File: config.mk
export PLATFORM = asap7
export DESIGN_NAME = output_accum_writeback
export DESIGN_NICKNAME = d
export VERILOG_FILES = /design/src/rtl/wino_pkg.sv /design/src/rtl/sat_lane_add.sv /design/src/rtl/output_accum_writeback.sv
export SDC_FILE = /design/constraint.sdc
export NUM_CORES = 2
export LEC_CHECK = 0
export ABC_AREA = 0
export BUFFER_PORTS_ARGS = -buffer_cell BUFx2_ASAP7_75t_R
export CAP_MARGIN = 25
export CORE_AREA = 1 1 53 53.2
export CORNER = BC
export DETAILED_ROUTE_END_ITERATION = 10
export DIE_AREA = 0 0 54 54.2
export PLACE_DENSITY = 0.79
export SLEW_MARGIN = 20
export SYNTH_ARGS = -nofsm -noshare
export SYNTH_HDL_FRONTEND = slang
export SYNTH_SLANG_ARGS = --single-unit
File: constraint.sdc
# times in ps, capacitances in fF
create_clock -name clk -period 820 [get_ports clk]
set_clock_uncertainty 20 [all_clocks]
set_input_delay 41 -clock clk [delete_from_list [all_inputs] [get_ports clk]]
set_output_delay 41 -clock clk [all_outputs]
set_load 2 [all_outputs]
File: src/rtl/wino_pkg.sv
// Shared constants, FSM states and tile payload for the Winograd output accumulator.
package wino_pkg;

  localparam int unsigned LANES  = 16;
  localparam int unsigned LANE_W = 32;
  localparam int unsigned ADDR_W = 7;
  localparam int unsigned DEPTH  = 128;
  localparam int unsigned DATA_W = LANES * LANE_W;
  localparam int unsigned MEM_AW = 8;

  typedef enum logic [1:0] {
    IDLE  = 2'd0,
    DRAIN = 2'd1,
    CLEAR = 2'd2
  } accum_state_t;

  typedef struct packed {
    logic [ADDR_W-1:0] addr;
    logic [DATA_W-1:0] data;
    logic              first;
    logic              last;
  } tile_t;

endpackage

File: src/rtl/sat_lane_add.sv
// One signed lane: a + b computed in 33 bits, clamped to the 32-bit signed range.
module sat_lane_add
  import wino_pkg::*;
(
  input  logic [LANE_W-1:0] i_a,
  input  logic [LANE_W-1:0] i_b,
  output logic [LANE_W-1:0] o_sum_c,
  output logic              o_sat_c
);

  logic [LANE_W:0] w_wide;

  assign w_wide  = {i_a[LANE_W-1], i_a} + {i_b[LANE_W-1], i_b};
  // Overflow shows up as disagreement between the two top bits of the wide sum.
  assign o_sat_c = w_wide[LANE_W] ^ w_wide[LANE_W-1];

  always_comb begin
    o_sum_c = w_wide[LANE_W-1:0];
    if (o_sat_c) begin
      o_sum_c = w_wide[LANE_W] ? {1'b1, {(LANE_W-1){1'b0}}} : {1'b0, {(LANE_W-1){1'b1}}};
    end
  end

endmodule

File: src/rtl/output_accum_writeback.sv
// Read-modify-write accumulator in front of the output memory, with
// same-address forwarding and a memory clear sequencer.
module output_accum_writeback
  import wino_pkg::*;
(
  input  logic              clk,
  input  logic              reset,
  input  logic              in_valid,
  output logic              in_ready,
  input  logic [ADDR_W-1:0] in_addr,
  input  logic [DATA_W-1:0] in_data,
  input  logic              in_first,
  input  logic              in_last,
  input  logic              clear_start,
  output logic              clear_done,
  output logic [MEM_AW-1:0] mem_rd_addr,
  output logic              mem_rd_valid,
  input  logic [DATA_W-1:0] mem_rd_data,
  output logic [MEM_AW-1:0] mem_wr_addr,
  output logic              mem_wr_valid,
  output logic [DATA_W-1:0] mem_wr_data,
  output logic [15:0]       tiles_done,
  output logic              sat_flag,
  output logic              busy
);

  accum_state_t      r_state;
  logic              r_in_ready;
  logic              r_clear_done;
  logic [ADDR_W-1:0] r_clr_cnt;
  logic [15:0]       r_tiles_done;
  logic              r_sat_flag;

  tile_t             r_s1;
  logic              r_s1_valid;
  logic              r_s2_valid;
  logic [ADDR_W-1:0] r_s2_addr;
  logic [DATA_W-1:0] r_s2_data;
  logic              r_s2_last;
  logic              r_h_valid;
  logic [ADDR_W-1:0] r_h_addr;
  logic [DATA_W-1:0] r_h_data;

  logic              w_accept;
  logic              w_clear_go;
  logic [DATA_W-1:0] w_old;
  logic [DATA_W-1:0] w_sum;
  logic [LANES-1:0]  w_lane_sat;
  logic              w_any_sat;

  assign w_accept   = in_valid & r_in_ready;
  assign w_clear_go = (r_state == IDLE) & clear_start;
  assign w_any_sat  = r_s1_valid & (|w_lane_sat);

  // Read is issued in the accept cycle so data lands while the tile sits in S1.
  assign mem_rd_valid = w_accept;
  assign mem_rd_addr  = w_accept ? {1'b0, in_addr} : '0;

  assign mem_wr_valid = r_s2_valid | (r_state == CLEAR);
  assign mem_wr_addr  = (r_state == CLEAR) ? {1'b0, r_clr_cnt} : {1'b0, r_s2_addr};
  assign mem_wr_data  = r_s2_data;

  assign in_ready   = r_in_ready;
  assign clear_done = r_clear_done;
  assign tiles_done = r_tiles_done;
  assign sat_flag   = r_sat_flag;
  assign busy       = r_s1_valid | r_s2_valid | (r_state != IDLE);

  // Memory reads lag writes by a cycle, so recent in-flight sums win over mem_rd_data.
  always_comb begin
    w_old = mem_rd_data;
    if (r_s1.first) begin
      w_old = '0;
    end else if (r_s2_valid && (r_s2_addr == r_s1.addr)) begin
      w_old = r_s2_data;
    end else if (r_h_valid && (r_h_addr == r_s1.addr)) begin
      w_old = r_h_data;
    end
  end

  for (genvar g = 0; g < LANES; g++) begin : g_lane
    sat_lane_add u_lane (
      .i_a     (w_old[g*LANE_W +: LANE_W]),
      .i_b     (r_s1.data[g*LANE_W +: LANE_W]),
      .o_sum_c (w_sum[g*LANE_W +: LANE_W]),
      .o_sat_c (w_lane_sat[g])
    );
  end

  always_ff @(posedge clk or negedge reset) begin
    if (!reset) begin
      r_s1       <= '0;
      r_s1_valid <= 1'b0;
      r_s2_valid <= 1'b0;
      r_s2_addr  <= '0;
      r_s2_data  <= '0;
      r_s2_last  <= 1'b0;
      r_h_valid  <= 1'b0;
      r_h_addr   <= '0;
      r_h_data   <= '0;
    end else begin
      r_s1_valid <= w_accept;
      r_s1       <= w_accept ? tile_t'{addr: in_addr, data: in_data, first: in_first, last: in_last}
                             : '0;
      r_s2_valid <= r_s1_valid;
      r_s2_addr  <= r_s1_valid ? r_s1.addr : '0;
      r_s2_data  <= r_s1_valid ? w_sum : '0;
      r_s2_last  <= r_s1_valid & r_s1.last;
      r_h_valid  <= r_s2_valid & ~w_clear_go;
      r_h_addr   <= r_s2_addr;
      r_h_data   <= r_s2_data;
    end
  end

  // Control FSM plus the counters and flags it owns.
  always_ff @(posedge clk or negedge reset) begin
    if (!reset) begin
      r_state      <= IDLE;
      r_in_ready   <= 1'b0;
      r_clear_done <= 1'b0;
      r_clr_cnt    <= '0;
      r_tiles_done <= '0;
      r_sat_flag   <= 1'b0;
    end else begin
      r_clear_done <= 1'b0;
      if (r_s2_valid && r_s2_last) begin
        r_tiles_done <= r_tiles_done + 16'd1;
      end
      if (w_clear_go) begin
        r_sat_flag <= 1'b0;
      end else if (w_any_sat) begin
        r_sat_flag <= 1'b1;
      end
      case (r_state)
        IDLE: begin
          r_in_ready <= 1'b1;
          if (clear_start) begin
            r_in_ready <= 1'b0;
            r_state    <= (w_accept || r_s1_valid || r_s2_valid) ? DRAIN : CLEAR;
          end
        end
        DRAIN: begin
          r_in_ready <= 1'b0;
          if (!r_s1_valid && !r_s2_valid) begin
            r_state <= CLEAR;
          end
        end
        CLEAR: begin
          r_clr_cnt <= r_clr_cnt + ADDR_W'(1);
          if (r_clr_cnt == ADDR_W'(DEPTH - 1)) begin
            r_clr_cnt    <= '0;
            r_clear_done <= 1'b1;
            r_in_ready   <= 1'b1;
            r_state      <= IDLE;
          end
        end
        default: begin
          r_in_ready <= 1'b0;
          r_state    <= IDLE;
        end
      endcase
    end
  end

endmodule

# [Word level (Yosys, flattened, before mapping)]
# Cells that the tools add are included.
# W data, S select, Z words.
[word_totals] reg_bits=1591 inputBits=1037 out_inout_bits=550 elab_cells=135
[op_classes] n_addsub=18 n_eq_ne=8 mux=53 n_bitwise=25 n_reduce_logical=13
[ops] operator="$mux W512" n=4
[ops] operator="$mux W32" n=32
[ops] operator="$add A32 B32 Y33" n=16
[ops] operator="$mux W521" n=1
[ops] operator="$mux W7" n=4
[ops] operator="$add A16 B1 Y16 const B" n=1
[ops] operator="$reduce_or A16 Y1" n=1
[ops] operator="$xor A1 B1 Y1" n=16
[ops] operator="$eq A7 B7 Y1" n=2
[ops] operator="$mux W2" n=4
[ops] operator="$add A7 B1 Y7 const B" n=1
[ops] operator="$eq A7 B7 Y1 const B" n=1
[ops] operator="$mux W1" n=6
[ops] operator="$pmux W2 S3" n=1
[ops] operator="$and A1 B1 Y1" n=5
[ops] operator="$logic_and A1 B1 Y1" n=4
[ops] operator="$ne A2 B2 Y1 const B" n=2
[ops] operator="$reduce_bool A2 Y1" n=2
[ops] operator="$or A1 B1 Y1" n=3
[ops] operator="$reduce_and A3 Y1" n=1
[ops] operator="$eq A2 B1 Y1 const B" n=1
[ops] operator="$eq A2 B2 Y1 const B" n=1
[ops] operator="$logic_not A1 Y1" n=2
[ops] operator="$logic_not A2 Y1" n=1
[ops] operator="4 further kinds" n=5

# [Depth between registers and ports, before layout]
[logic_depth] ltp_word=11 depth_mapped=28

# [By module]
# A second synthesis with hierarchy kept.
[unflattened] cells_unflattened=11172 hier_area_um2=1539.211
[by_module_without_submodules] module="output_accum_writeback" instances=1 cells_per_inst=5796 area_each_um2=936.882
[by_module_without_submodules] module="sat_lane_add" instances=16 cells_per_inst=336 area_each_um2=37.646

# [Least setup slack after synthesis]
# No wires, ideal clock.
[synth_timing] kind="register to register" startpoint="reg r_s1[515] (netlist bit)" endpoint="reg r_sat_flag (netlist: sat_flag)" setup_ps=5.0 t_arrival_ps=648.4 required_time_ps=795.0 path_slack_ps=146.5 path_stages_with_launch=27 period_less_slack_ps=673.5 path_cell_list="DFFASRHQNx1 > XNOR2x2 > AND4x1 > BUFx3 > BUFx6f > BUFx2 > BUFx2 > AO21x1 > OA211x2 > OAI21x1 > XNOR2x2 > OR4x1 > AO21x1 > OA211x2 > OA21x2 > OA21x2 > OA21x2 > OAI21x1 > MAJx2 > FAx1 > XNOR2x2 > OR5x1 > OR5x1 > OR3x1 > NAND2x1 > AO21x1 > INVx1"
[synth_via] elab_chain_cells=10 elab_cells_between_ends=42 cone_classes="add/sub: 16; eq/ne: 2; mux: 3; bitwise: 17; reduce/logical: 4"
[synth_lines] element="from (decl)" line_no="output_accum_writeback.sv:34" text="tile_t r_s1;"
[synth_lines] element="from (signal assigned)" line_no="output_accum_writeback.sv:103" text="r_s1 <= w_accept ? tile_t'{addr: in_addr, data: in_data, first: in_first, last: in_last}"
[synth_lines] element="$eq A7 B7 Y1" line_no="output_accum_writeback.sv:76" text="end else if (r_h_valid && (r_h_addr == r_s1.addr)) begin"
[synth_lines] element="$logic_and A1 B1 Y1" line_no="output_accum_writeback.sv:76"
[synth_lines] element="$mux W512" line_no="output_accum_writeback.sv:76"
[synth_lines] element="$mux W512 (*)" line_no="output_accum_writeback.sv:74" text="end else if (r_s2_valid && (r_s2_addr == r_s1.addr)) begin"
[synth_lines] element="$mux W512 (*)" line_no="output_accum_writeback.sv:72" text="if (r_s1.first) begin"
[synth_lines] element="$add A32 B32 Y33" line_no="sat_lane_add.sv:13" text="assign w_wide = {i_a[LANE_W-1], i_a} + {i_b[LANE_W-1], i_b};"
[synth_lines] element="$xor A1 B1 Y1" line_no="sat_lane_add.sv:15" text="assign o_sat_c = w_wide[LANE_W] ^ w_wide[LANE_W-1];"
[synth_lines] element="$reduce_or A16 Y1 (*)" line_no="output_accum_writeback.sv:53" text="assign w_any_sat = r_s1_valid & (|w_lane_sat);"
[synth_lines] element="$and A1 B1 Y1 (*)" line_no="output_accum_writeback.sv:53"
[synth_lines] element="$reduce_bool A2 Y1 (no source line) (*)"
[synth_lines] element="to (signal assigned)" line_no="output_accum_writeback.sv:123" text="r_sat_flag <= 1'b0;"
[synth_lines] element="to (signal assigned)" line_no="output_accum_writeback.sv:130" text="r_sat_flag <= 1'b0;"
[synth_lines] element="to (signal assigned)" line_no="output_accum_writeback.sv:132" text="r_sat_flag <= 1'b1;"
[synth_lines] element="to (decl)" line_no="output_accum_writeback.sv:32" text="logic r_sat_flag;"
# Mark *: on every way between the ends. The rest lies on a longest branch, timed or not.
# A chain may end at the register's enable or synchronous reset.

# [Final worst setup path]
[layout_timing] startpoint="reg r_s1[515] (netlist bit)" endpoint="reg r_s2_data[510] (netlist: mem_wr_data[510])"
[layout_via] elab_chain_cells=9 elab_cells_between_ends=12 cone_classes="add/sub: 1; eq/ne: 2; mux: 6; bitwise: 1; reduce/logical: 2"
[layout_lines] element="$eq A7 B7 Y1" line_no="output_accum_writeback.sv:76"
[layout_lines] element="$logic_and A1 B1 Y1" line_no="output_accum_writeback.sv:76"
[layout_lines] element="$mux W512" line_no="output_accum_writeback.sv:76"
[layout_lines] element="$mux W512 (*)" line_no="output_accum_writeback.sv:74"
[layout_lines] element="$mux W512 (*)" line_no="output_accum_writeback.sv:72"
[layout_lines] element="$add A32 B32 Y33 (*)" line_no="sat_lane_add.sv:13"
[layout_lines] element="$mux W32 / $xor A1 B1 Y1 (equally long branches)" line_no="sat_lane_add.sv:20, sat_lane_add.sv:15"
[layout_lines] element="$mux W32 (*)" line_no="sat_lane_add.sv:19" text="if (o_sat_c) begin"
[layout_lines] element="$mux W512 (*)" line_no="output_accum_writeback.sv:107" text="r_s2_data <= r_s1_valid ? w_sum : '0;"
[layout_lines] element="to (signal assigned)" line_no="output_accum_writeback.sv:107"
[layout_lines] element="to (decl)" line_no="output_accum_writeback.sv:38" text="logic [DATA_W-1:0] r_s2_data;"
# Marked as above.

==> results <==
- The number of global-route vias before repair is 122,000.
- The checks that failed: hold timing, slew limit, setup timing.
- Sorting the synthesized cells by area gives the leading types as DFFASRHQNx1_ASAP7_75t_R (40%), XNOR2x2_ASAP7_75t_R (5.9%), AO21x1_ASAP7_75t_R (5.0%), AND3x1_ASAP7_75t_R (4.4%), XOR2x2_ASAP7_75t_R (3.8%).
- Sorting the synthesized cells by how often they occur yields DFFASRHQNx1_ASAP7_75t_R (1,591), INVx1_ASAP7_75t_R (941), AO21x1_ASAP7_75t_R (852), AND3x1_ASAP7_75t_R (752), BUFx2_ASAP7_75t_R (598).
- Counting I/O delays and the setup requirement, the final critical path takes 831 ps.
- The data required time of the critical path is 867 ps.
- The die footprint is 0.00293 mm2.
- By instance count, the cell type seen most on the critical path is OA21x2_ASAP7_75t_R.
- The routed design uses 13,300 um of M4 wire.
- Global routing consumed, over all layers together, 23.7% of the routing resources.
- The repair_antennas step left the layout with diodes totalling 0.
- The wire length on M2 is 13,900 um.
- The proportion of layout cells with a drive suffix above 1 is 53.1%.
- In this run the vertical extent of the chip is 54.2 um.
- The placeable core region is 0.00271 mm2.
- Once detail routing completed, the nets flagged for antenna violations numbered 0.
- The post-synth design cell area is 0.00150 mm2.
- The signal on the critical path passes through XNOR2x2 -> AND4x2 -> BUFx6f -> BUFx24 -> AO21x1 -> OA211x2 -> OAI21x1 -> XNOR2x2 -> OR4x1 -> OA211x2 -> OA21x2 -> OA21x2 -> OA21x2 -> OA21x2 -> OR4x1 -> NAND2x1 -> FAx1 -> BUFx3 -> XNOR2x2 -> NOR2x1 -> AO32x1.
- In the routed layout, each cell is associated on average with a via count of 8.54.
- The number of top-level design ports is 1,587.
- Global routing finished with a remaining overflow of 0.
- The HPWL reported at the end of detailed placement is 41,900 um.
- The TritonCTS clock tree is built.
- The flip-flop and latch count after synthesis is 1,591.
- Of the total power, the share spent switching nets is 31.2%.
- The number of buffers created by CTS is 85.
- The cell type contributing the most total cell area after synthesis is DFFASRHQNx1_ASAP7_75t_R.
- The maximum number of pins on one net before global-route repair is 121.
- The final layout contains routed wiring with a total length of 64,700 um.
- The critical path class is register to register.
- The maximum clock frequency is 1.20 GHz.
- For this run, the register share of the synthesized area comes to 40.3%.
- After detailed placement, the total cell area comes to 0.00167 mm2.
- Power spread over the standard cell area amounts to 2770 mW/mm2.
- At the later pin of the worst-skew pair, clock insertion delay measures 91 ps.
- The worst pin sits at a relative slew slack of -8.34%.
- From synthesis to final layout, the design area changed by 31.4%.
- VDD sags by at most 2460 uV.
- In this run the tool buffered the top-level ports with 1,584 buffer cells.
- The worst path uses 101% of the clock period.
- The clock transition at the registers of the reported paths is 14 ps.
- The post-synthesis instance total is 10,300.
- The min-delay analysis places its worst path in the category input port to register.
- The number of clock sinks seen by CTS is 1,591.
- The most common cell in the synthesized netlist is DFFASRHQNx1_ASAP7_75t_R.
- The number of cell rows is 193.
- The average size of a mapped cell is 0.145 um2.
- Among all flip-flop cells after synthesis, the most frequent one is DFFASRHQNx1_ASAP7_75t_R.
- The relative contribution of combinational cells to total power is 20.7%.
- The final layout contains 17,600 nets.
- After detailed routing, the average wire length per cell comes to 3.77 um.
- Summing all non-filler instances in the final layout gives an area of 0.00197 mm2.
- After detailed routing, the number of remaining DRC violations is 0.
- STA classifies the critical path startpoint as a register.
- The root buffer selected by CTS is BUFx16f_ASAP7_75t_R.
- For the worst setup path, the data arrival time is 878 ps.
- The clock network power share is 50.6%.
- The starting density of the core is 55.3%.
- The total vias in the final route is 146,000.
- Buffers added to address setup during post-CTS repair amount to 0.
- For the pin with the worst max-slew slack, the measured transition is 347 ps.
- The final setup slack of the worst path is -11.0 ps.
- No sink is reached through more buffers than the 3 on the longest clock path.
- CTS built an H-tree with a depth of 3.
- The tool flagged a number of max-cap violations equal to 0.
- The violation count after the first detailed-routing iteration is 4,787.
- The fraction of power consumed by sequential logic is 28.7%.
- Detailed routing placed a total of 29,400 um of wire on M3.
- Of all nets on the critical path, the largest fanout is 80.
- The largest individual stage delay along the critical path comes from the cell FAx1_ASAP7_75t_R.
- For this run, the slowest stage of the critical path takes 64 ps.
- For this run, the detailed router's first-pass iteration total came to 6.
- The width of the die is 54 um.
- The cell leakage power is 1.15 uW.
- For this run, the number of Yosys warnings is 1.
- The worst setup path is captured at a register.
- After synthesis, the netlist uses 47 different library cells.
- The flow ran to the end, but the final reports show violations.
- Fill cells in the final layout number 10,500.
- The congestion estimate from routability-driven global placement came to 0.697.
- The internal power summed over all cells is 3750 uW.
- The top-area cell type share of the netlist area is 40.3%.
- The number of hold violations in the final report is 2.
- The net switching power figure is 1700 uW.
- The setup-violating endpoint count in the final report is 5.
- The final count of pins violating max slew is 26.
- The worst hold margin is -1.42 ps.
- In the synthesized netlist the async set-or-reset flop fraction comes to 100%.
- The global-route wire length before repair is 82,700 um.
-- repair_timing --
item                                     CTS  global route
hold buffers                            2761           574
hold endpoints to repair                 845           284
gates resized for setup                    0             1
endpoints found under the setup margin     0             5
-- final cells by class --
type,count,area (um2),area share (%)
Timing Repair Buffer,5129,385,19.6
Clock buffer,124,43.6,2.22
Clock inverter,33,4.18,0.213
Multi-Input combinational cell,7146,803,40.8
Tap cell,581,16.9,0.861
Tie cell,1593,69.7,3.54
Inverter,941,41.2,2.10
Sequential cell,1591,603,30.7
-- through the flow --
stage	power, uW	TNS, ps	setup WS [ps]	utilization (%)	instances
global route	5520	-16.2	-13.8	72.7	17100
finish	5460	-21.8	-11.0	72.7	17100
global placement	2380	0	53.8	61.8	13600
floorplan	2140	0	147	-	11900
detailed placement	2390	0	53.7	61.8	13600
CTS	5290	0	36.9	71.0	16600
-- flip-flops by register name (all words and copies together) (netlist names), 2 cells and up --
register / cells
r_s1: 521
mem_wr_data: 512
r_h_data: 512
r_state: 2
tiles_done: 16
r_s2_addr: 7
r_h_addr: 7
r_clr_cnt: 7
-- cell usage in the layout, fill, tap and decap left out, types with 12 or more instances in the layout --
cell,n
AND2x2_ASAP7_75t_R,389
AND3x1_ASAP7_75t_R,752
AND4x1_ASAP7_75t_R,25
AND5x1_ASAP7_75t_R,44
AO211x2_ASAP7_75t_R,12
AO21x1_ASAP7_75t_R,850
AO221x1_ASAP7_75t_R,14
AO31x2_ASAP7_75t_R,36
AO32x1_ASAP7_75t_R,35
AOI21x1_ASAP7_75t_R,207
BUFx16f_ASAP7_75t_R,20
BUFx2_ASAP7_75t_R,4924
BUFx24_ASAP7_75t_R,81
BUFx3_ASAP7_75t_R,121
BUFx6f_ASAP7_75t_R,76
BUFx8_ASAP7_75t_R,21
DFFASRHQNx1_ASAP7_75t_R,1591
FAx1_ASAP7_75t_R,32
INVx1_ASAP7_75t_R,938
INVx3_ASAP7_75t_R,13
MAJx2_ASAP7_75t_R,413
NAND2x1_ASAP7_75t_R,472
NAND3x1_ASAP7_75t_R,20
NOR2x1_ASAP7_75t_R,147
NOR3x1_ASAP7_75t_R,49
OA211x2_ASAP7_75t_R,419
OA21x2_ASAP7_75t_R,478
OA22x2_ASAP7_75t_R,13
OA31x2_ASAP7_75t_R,221
OAI21x1_ASAP7_75t_R,266
OR2x2_ASAP7_75t_R,597
OR3x1_ASAP7_75t_R,381
OR4x1_ASAP7_75t_R,126
OR5x1_ASAP7_75t_R,180
TIEHIx1_ASAP7_75t_R,1591
XNOR2x2_ASAP7_75t_R,551
XOR2x2_ASAP7_75t_R,352
-- critical path: cells and delay by family (launching register included) --
family / cells / cell delay, ps
DFF: 1 / 59
AOI/OAI and AO/OA: 9 / 234
and+or+nand+nor: 5 / 156
buffers and inverters: 3 / 89
xor gates and xnor gates: 3 / 98
adders and majority gates: 1 / 64
-- power groups by stage --
stage / Sequential [uW] / Clock (uW) / Combinational, uW
2_1_floorplan: 1610 / 0 / 530
3_3_place_gp: 1610 / 0 / 771
3_5_place_dp: 1610 / 0 / 777
4_1_cts: 1570 / 2720 / 997
5_1_grt: 1570 / 2810 / 1150
6_report: 1570 / 2760 / 1130
-- cell families after synthesis --
logic type	count (synthesis)	synth area share [%]
xor+xnor	910	9.76
buf+inv	1598	6.06
flops	1591	40.3
fa+ha+maj	445	4.06
compound gates	2597	20.2
other cells	2	0.00584
simple gates	3193	19.6
-- per-layer routing --
metal  vias to the layer above  GRT usage (%)  share of wire (%)
M3                       20500           45.3                 45
M6                          34          0.800               0.52
M7                           -          0.368               0.10
M2                       75200           42.7                 22
M1                       46200              -                  -
M5                         307           15.9                 12
M4                        4081           13.8                 21
-- path summary, 6_finish.rpt --
check | startpoint | end | cells past startpoint | slack (ps)
setup / recovery | r_s1[515] | mem_wr_data[510] | 21 | -11
hold / removal | in_valid | r_s1[238] | 3 | -1
setup reg to reg | r_s1[515] | mem_wr_data[510] | 21 | -11
hold reg to reg | mem_wr_data[215] | r_h_data[215] | 1 | 3
max in group asynchronous | reset | r_s1[436] | 9 | 528
min in group asynchronous | reset | r_s1[349] | 7 | 20
Note: power is estimated with default switching activity, not from simulation.
